`src/rtl/alu_hs_seq.sv`:
```
// Handshaked WIDTH-bit ALU using the 16-opcode map, with registered flags.
// Opcode F runs a multi-cycle restoring divider.
`timescale 1ns/1ps

module alu_hs_seq #(
    parameter int WIDTH = 8
) (
    input  logic             Clock,
    input  logic             Resetn,
    input  logic             in_valid,
    output logic             in_ready,
    input  logic [WIDTH-1:0] op1,
    input  logic [WIDTH-1:0] op2,
    input  logic [3:0]       Opcode,
    output logic             out_valid,
    input  logic             out_ready,
    output logic [WIDTH:0]   Result,
    output logic [WIDTH-1:0] Remainder,
    output logic             Carry_Flag,
    output logic             Zero_Flag,
    output logic             DivZ_Flag
);

    localparam int CW = $clog2(WIDTH + 1);

    typedef enum logic [1:0] {IDLE, DIV, OUT} state_t;

    state_t           state;
    state_t           next_state;
    logic [CW-1:0]    count;
    logic [WIDTH-1:0] quo;
    logic [WIDTH-1:0] rem;
    logic [WIDTH-1:0] divisor;
    logic             accept;
    logic             start_div;
    logic             load_fast;
    logic             load_div;
    logic [WIDTH:0]   a_ext;
    logic [WIDTH:0]   b_ext;
    logic [WIDTH:0]   fast_result;
    logic [WIDTH-1:0] fast_rem;
    logic             fast_divz;
    logic [WIDTH:0]   shifted;
    logic [WIDTH-1:0] sub;
    logic             fits;

    assign accept    = in_valid && in_ready;
    assign start_div = accept && (Opcode == 4'hF) && (op2 != '0);
    assign load_fast = accept && !start_div;
    assign a_ext     = {1'b0, op1};
    assign b_ext     = {1'b0, op2};

    always_ff @(posedge Clock or negedge Resetn) begin
        if (!Resetn) begin
            state <= IDLE;
        end else begin
            state <= next_state;
        end
    end

    always_comb begin
        next_state = state;
        case (state)
            IDLE:    if (start_div) next_state = DIV;
            DIV:     if (count == CW'(WIDTH - 1)) next_state = OUT;
            OUT:     next_state = IDLE;
            default: next_state = IDLE;
        endcase
    end

    always_comb begin
        in_ready = (state == IDLE) && (!out_valid || out_ready);
        load_div = (state == OUT);
    end

    always_comb begin
        fast_result = '0;
        fast_rem    = '0;
        fast_divz   = 1'b0;
        case (Opcode)
            4'h0: fast_result = a_ext - (WIDTH+1)'(1);
            4'h1: fast_result = a_ext >> 1;
            4'h2: fast_result = {op1, 1'b0};
            4'h3: fast_result = {1'b0, ~(op1 | op2)};
            4'h4: fast_result = {1'b0, ~(op1 & op2)};
            4'h5: fast_result = {1'b0, ~(op1 ^ op2)};
            4'h6: fast_result = {{WIDTH{1'b0}}, op1 == op2};
            4'h7: fast_result = {{WIDTH{1'b0}}, op1 < op2};
            4'h8: fast_result = {{WIDTH{1'b0}}, op1 > op2};
            4'h9: fast_result = {1'b0, op1 | op2};
            4'hA: fast_result = {1'b0, op1 & op2};
            4'hB: fast_result = {1'b0, op1 ^ op2};
            4'hC: fast_result = a_ext + (WIDTH+1)'(1);
            4'hD: fast_result = a_ext + b_ext;
            4'hE: fast_result = a_ext - b_ext;
            4'hF: begin
                fast_result = {1'b0, {WIDTH{1'b1}}};
                fast_rem    = op1;
                fast_divz   = 1'b1;
            end
            default: fast_result = '0;
        endcase
    end

    // One restoring step: bring in the next dividend bit, subtract if it fits.
    // The true difference is below 2^WIDTH, so the low bits suffice.
    assign shifted = {rem, quo[WIDTH-1]};
    assign fits    = (shifted >= {1'b0, divisor});
    assign sub     = shifted[WIDTH-1:0] - divisor;

    always_ff @(posedge Clock or negedge Resetn) begin
        if (!Resetn) begin
            quo     <= '0;
            rem     <= '0;
            divisor <= '0;
            count   <= '0;
        end else if (start_div) begin
            quo     <= op1;
            rem     <= '0;
            divisor <= op2;
            count   <= '0;
        end else if (state == DIV) begin
            quo   <= {quo[WIDTH-2:0], fits};
            rem   <= fits ? sub : shifted[WIDTH-1:0];
            count <= count + CW'(1);
        end
    end

    // Outputs hold until popped; a same-edge 1-cycle load keeps out_valid high.
    always_ff @(posedge Clock or negedge Resetn) begin
        if (!Resetn) begin
            out_valid  <= 1'b0;
            Result     <= '0;
            Remainder  <= '0;
            Carry_Flag <= 1'b0;
            Zero_Flag  <= 1'b0;
            DivZ_Flag  <= 1'b0;
        end else if (load_div) begin
            out_valid  <= 1'b1;
            Result     <= {1'b0, quo};
            Remainder  <= rem;
            Carry_Flag <= 1'b0;
            Zero_Flag  <= (quo == '0);
            DivZ_Flag  <= 1'b0;
        end else if (load_fast) begin
            out_valid  <= 1'b1;
            Result     <= fast_result;
            Remainder  <= fast_rem;
            Carry_Flag <= fast_result[WIDTH];
            Zero_Flag  <= (fast_result == '0);
            DivZ_Flag  <= fast_divz;
        end else if (out_ready) begin
            out_valid <= 1'b0;
        end
    end

endmodule

```
`config.mk`:
```
export PLATFORM = ihp-sg13g2
export DESIGN_NAME = alu_hs_seq
export DESIGN_NICKNAME = d
export VERILOG_FILES = /design/src/rtl/alu_hs_seq.sv
export SDC_FILE = /design/constraint.sdc
export NUM_CORES = 1
export LEC_CHECK = 0
export ABC_AREA = 1
export BUFFER_PORTS_ARGS = -buffer_cell sg13g2_buf_2
export CAP_MARGIN = 5
export CORE_AREA = 17 17 154 157
export CTS_CLUSTER_DIAMETER = 200
export DETAILED_ROUTE_END_ITERATION = 7
export DIE_AREA = 0 0 171 174
export PLACE_DENSITY = 0.58
export SLEW_MARGIN = 20
export SYNTH_ARGS = -nofsm -noshare
export SYNTH_HDL_FRONTEND = slang
export SYNTH_SLANG_ARGS = --single-unit
export TNS_END_PERCENT = 10
```
`constraint.sdc`:
```
create_clock -name Clock -period 2.49 [get_ports Clock]
set_clock_uncertainty 0.2 [all_clocks]
set_input_delay 0.6225 -clock Clock [delete_from_list [all_inputs] [get_ports Clock]]
set_output_delay 0.6225 -clock Clock [all_outputs]
set_load 0.005 [all_outputs]
```
# Yosys cells after proc, flatten, opt, wreduce, memory -nomap -nowiden
# Cells that the tools add are included.
# word_totals
n_memories	0
reg_bits	51
rom_bits	0
ram_bits	0
latchBits	0
output_inout_bits	22
# classes
n_lt_le_gt_ge	3
multipliers	0
div	0
shift	0
n_reduce_logical	17
mux	26
bitwise	6
add_sub_neg	6
n_eq_ne	21
# ops
op	n
$pmux 9 s16	1
$mux 8	8
$eq 4x4->1 const B	8
$not 8->8	3
$eq 4x3->1 const B	5
$mux 9	2
$mux 1	10
$add 8x1->9 const B	1
$add 8x8->9	1
$ge 9x8->1	1
$logic_not 9->1	1
$sub 8x1->9 const B	1
$sub 8x8->9	1
$and 8x8->8	1
$eq 4x2->1 const B	2
$eq 8x8->1	1
$gt 8x8->1	1
$logic_not 8->1	1
$lt 8x8->1	1
$mux 4	2
$or 8x8->8	1
$reduce_bool 8->1	1
$sub 8x8->8	1
$xor 8x8->8	1
15 further kinds	23

# Depth between registers and ports, before layout
# depth
depth_word	10
mapped_depth	22

# Worst setup path after synthesis
# Ideal clock, no wire load.
# synth_path
path_type	input to register
start	input Opcode[3]
end	register Zero_Flag
path_slack_ns	0.291
stages	20
required_time_ns	2.169
path_buffers	1
setup_time_ns	0.121
t_arrival_ns	1.878
path_cell_list	nand2_2 -> nor2_2 -> buf_8 -> o21ai_1 -> xnor2_1 -> nand2_2 -> nand2_2 -> nand2_2 -> nand2_2 -> nand2_2 -> nand2_2 -> nand2_2 -> nand3_1 -> nand2_1 -> nor2_1 -> nor2b_2 -> nand2_1 -> nor2_2 -> nand2_2 -> a21oi_2
# synth_between
elab_chain_len	6
elab_cells_between_ends	25
classes_between	eq/ne (15); mux (3); reduce/logical (7)
# synth_lines
element	line	text
start: declaration	14	input logic [3:0] Opcode,
parallel branches: the longest is 6 deep, another holds $pmux 9 s16	--	
end signal: assignment	143	Zero_Flag <= (quo == '0);
end signal: assignment	150	Zero_Flag <= (fast_result == '0);
end: declaration	20	output logic Zero_Flag,
# Several ways; the timed one is not identified. The select of a mux whose other input is x is not followed.
# A chain may end at the register's enable or synchronous reset.

# Worst setup path in the final report
# layout_path
start	input Opcode[2]
end	register Zero_Flag
# Same word-level chain as after synthesis.

==> impl_metrics.yaml <==
cts:
  path_clk_slew_ps: 50
  clock-sinks: 50
  htree_num_levels: 3
  cts_inserted_buffers: 9
  worstSkewPairLatency_ps: 240
  cts.root.buffer_cell: "buf_4"
  cts_repair_resize_count: 0
  postCtsSetupRepairBufs: 0
  ctsHoldBuffers: 0
  cts_tree: "built"
  clk_path_buf_depth: 2
die:
  die_w_um: 171
  initial_core_util_pct: 37.8
  design.core.area_um2: 18600
  site_rows: 36
  dieArea_um2: 29800
  die_height_um: 174
  taps: 0
  io_pins: 46
grt:
  grt_remaining_overflow: 0
  grt_use_total_pct: 8.12
  grt_max_degree: 9
  grt_first_pass_wirelength_mm: 27.7
  grt_antenna_before_repair: 0
  number_of_global_route_vias_before_repair: 4103
routing:
  remaining_drc_errors: 0
  drt_first_iter_violations: 261
  avgViaCountPerCell: 6.26
  routed-via-count: 4096
  final_antenna_net_count: 0
  detailedRoute.firstPassIterationCount: 4
  wire_per_inst_um: 26.9
  routed_wl_mm: 17.6
setup_path:
  critical_path_arrival_ps: 2160
  slowest_delay_ps: 220
  critical-path-top-cell-by-count: "nand2_1"
  register_to_register_setup_slack_ps: 340
  required_ps: 2410
  slowest_stage: "buf_1"
  cp-start-kind: "input port"
  path_cells: "buf_2 -> nand2_2 -> nor2_2 -> buf_1 -> o21ai_1 -> xnor2_1 -> nand3b_1 -> nand3_1 -> nand2_1 -> inv_1 -> nand2_1 -> nor2_1 -> nor2b_2 -> nand2_1 -> nor2_2 -> nand2_2 -> a21oi_2"
  crit_path_start: "Opcode[2]"
  regToRegStartpoint: "rem[0]$_DFFE_PN0P_"
  path_class: "in2reg"
  endpoint_kind: "flip-flop"
  critical_path.max_fanout: 7
  r2r_cells: 20
sta:
  finalMaxSlewViolations: 0
  tightestPinTransition_ps: 319
  rsz_0062_raised_after_global_routing: "false"
  finalHoldViolCount: 0
  slew_headroom_pct: 87.3
  post-route-period-util_pct: 90.0
  setup_viol: 0
  fanout_violations: 0
  fin_tns_setup_ps: 0
  achievable-frequency_mhz: 446
  fin_crit_ps: 2240
worst_hold_path:
  timing.hold.worst.start: "DivZ_Flag$_DFFE_PN0P_"
  worstHoldPathCells: 2
  hold_path_class: "reg2reg"
synthesis:
  main_combinational_cell_family_by_area_after_synthesis: "simple AND/OR/NAND/NOR gates"
  synth_cell_types: 33
  fraction_of_the_mapped_netlist_area_in_compound_gates_pct: 17.4
  synth.top_cells.by_count: "87 x nand2_1, 75 x inv_1, 58 x o21ai_1"
  synthMostInstantiatedCell: "nand2_1"
  post_synth_instance_area_um2: 7010
  synth_area_leader_cell: "dfrbpq_1"
  yosysSeqAreaShare_pct: 35.0
  synthesized_instance_count: 562
  post-synth-top-area-fraction_pct: 35.0
  postSynthRegisterBits: 50
  post_synth_and_or_nand_nor_area_fraction_pct: 32.8
  largest_cells_by_area_after_synthesis: "dfrbpq_1 35%, nand2_1 9.0%, o21ai_1 7.5%, inv_1 5.8%, nor2_1 5.7%"
  post_synth_xor_area_fraction_pct: 3.94
  ys_dominant_reg_cell: "dfrbpq_1"
  postSynthNetCount: 586
  yosysWarningCount: 1
  muxShareOfSynthArea_pct: 0.259
  postSynthAreaPerCell_um2: 12.5
cells_and_area:
  layout.area.seq_um2: 2450
  postLayoutCellArea_um2: 7730
  multiInputGateArea_um2: 3810
  layout-drive-gt1-share_pct: 17.3
  final.fill_count: 1246
  n_antenna_cell: 0
  num-nets-final: 674
  area_growth_pct: 10.4
  layoutNonFillerInstCount: 654
pwr:
  cellLeakagePower_uw: 0.699
  power_density_nw_per_um2: 398
  irDropWorstVdd_uv: 9720
run_status:
  outcome: "finished, final reports clean"
place:
  port_buffers: 45
  rd_place_congestion: 0.515
  dpl.hpwl_mm: 14.6
  placed_cells: 639
  place_area_um2: 7570
flow_run:
  maxCapViolCount: 0
==> registers in the layout, summed over array words and instances (netlist names) <==
name and flops:
rem 8, divisor 8, Zero_Flag 1, quo 8
Remainder 8, Result 9, DivZ_Flag 1, count 4
out_valid 1, state 2
==> path summary, 6_finish.rpt <==
check / end
setup / recovery: Zero_Flag$_DFFE_PN0P_
hold / removal: DivZ_Flag$_DFFE_PN0P_
setup reg to reg: rem[2]$_DFFE_PN0P_
hold reg to reg: DivZ_Flag$_DFFE_PN0P_
max in group asynchronous: Result[3]$_DFFE_PN0P_
min in group asynchronous: rem[2]$_DFFE_PN0P_
==> power breakdown <==
group | internal, µW | total, µW | switching, µW
sequential | 1520 | 1700 | 178
combinational | 444 | 1040 | 599
clock | 141 | 328 | 187
total | 2110 | 3070 | 964
==> cell families after synthesis <==
family,count (synthesis)
multiplexers,1
XOR/XNOR,19
buffers and inverters,104
AO/OA/AOI/OAI,123
flip-flops,50
AND/OR/NAND/NOR,265
==> layer usage <==
layer,up-vias,share of wire [%],track usage (%),wire (µm)
Metal1,2067,-,-,-
Metal3,150,44,13.0,7780
Metal2,1877,50,19.9,8870
Metal4,2,5.2,0.237,916
Metal5,-,0.0057,0,1
==> cells in the final DEF (no fill, tap or decap) <==
cell,Yosys,routed
nand2_1,87,87
inv_1,75,81
o21ai_1,58,58
nor2_1,55,55
dfrbpq_1,50,50
buf_2,3,50
buf_1,12,48
a22oi_1,32,32
nand2_2,31,31
a21oi_1,24,24
nand3_1,23,23
xnor2_1,17,17
nor3_1,13,13
nor2b_1,12,12
nand4_1,10,10
buf_4,3,10
nand2b_1,8,8
nor2_2,7,7
nor4_1,6,6
a221oi_1,5,5
inv_2,4,4
nor2b_2,4,4
and3_1,3,3
a21o_1,2,2
nand3b_1,2,2
xor2_1,2,2
and2_1,2,2
a21oi_2,2,2
buf_8,6,2
nor4_2,1,1
inv_4,1,1
nand2b_2,1,1
mux2_1,1,1
==> stage by stage <==
step                power [µW]  worst slack (ps)  util (%)  hold WS (ps)
floorplan                 2410               291         -          67.9
global placement          2730              37.2      40.8          87.8
detailed placement        2760              5.51      40.8          94.0
CTS                       3080               267      41.7           109
global route              3270               102      41.7           125
finish                    3070               249      41.7           107
==> critical path, delay by kind of cell <==
| kind | cells | cell delay, ps |
|---|---|---|
| xor+xnor | 1 | 140 |
| buf+inv | 3 | 350 |
| simple gates | 11 | 890 |
| compound gates | 2 | 180 |
==> layout make-up <==
type / instances / area share, %
timing repair buffer: 101 / 11.2
inverter: 80 / 5.80
sequential: 50 / 31.7
clock buffer: 9 / 1.69
clock inverter: 6 / 0.422
multi-input combinational: 408 / 49.2
(Power assumes the default switching activity.)
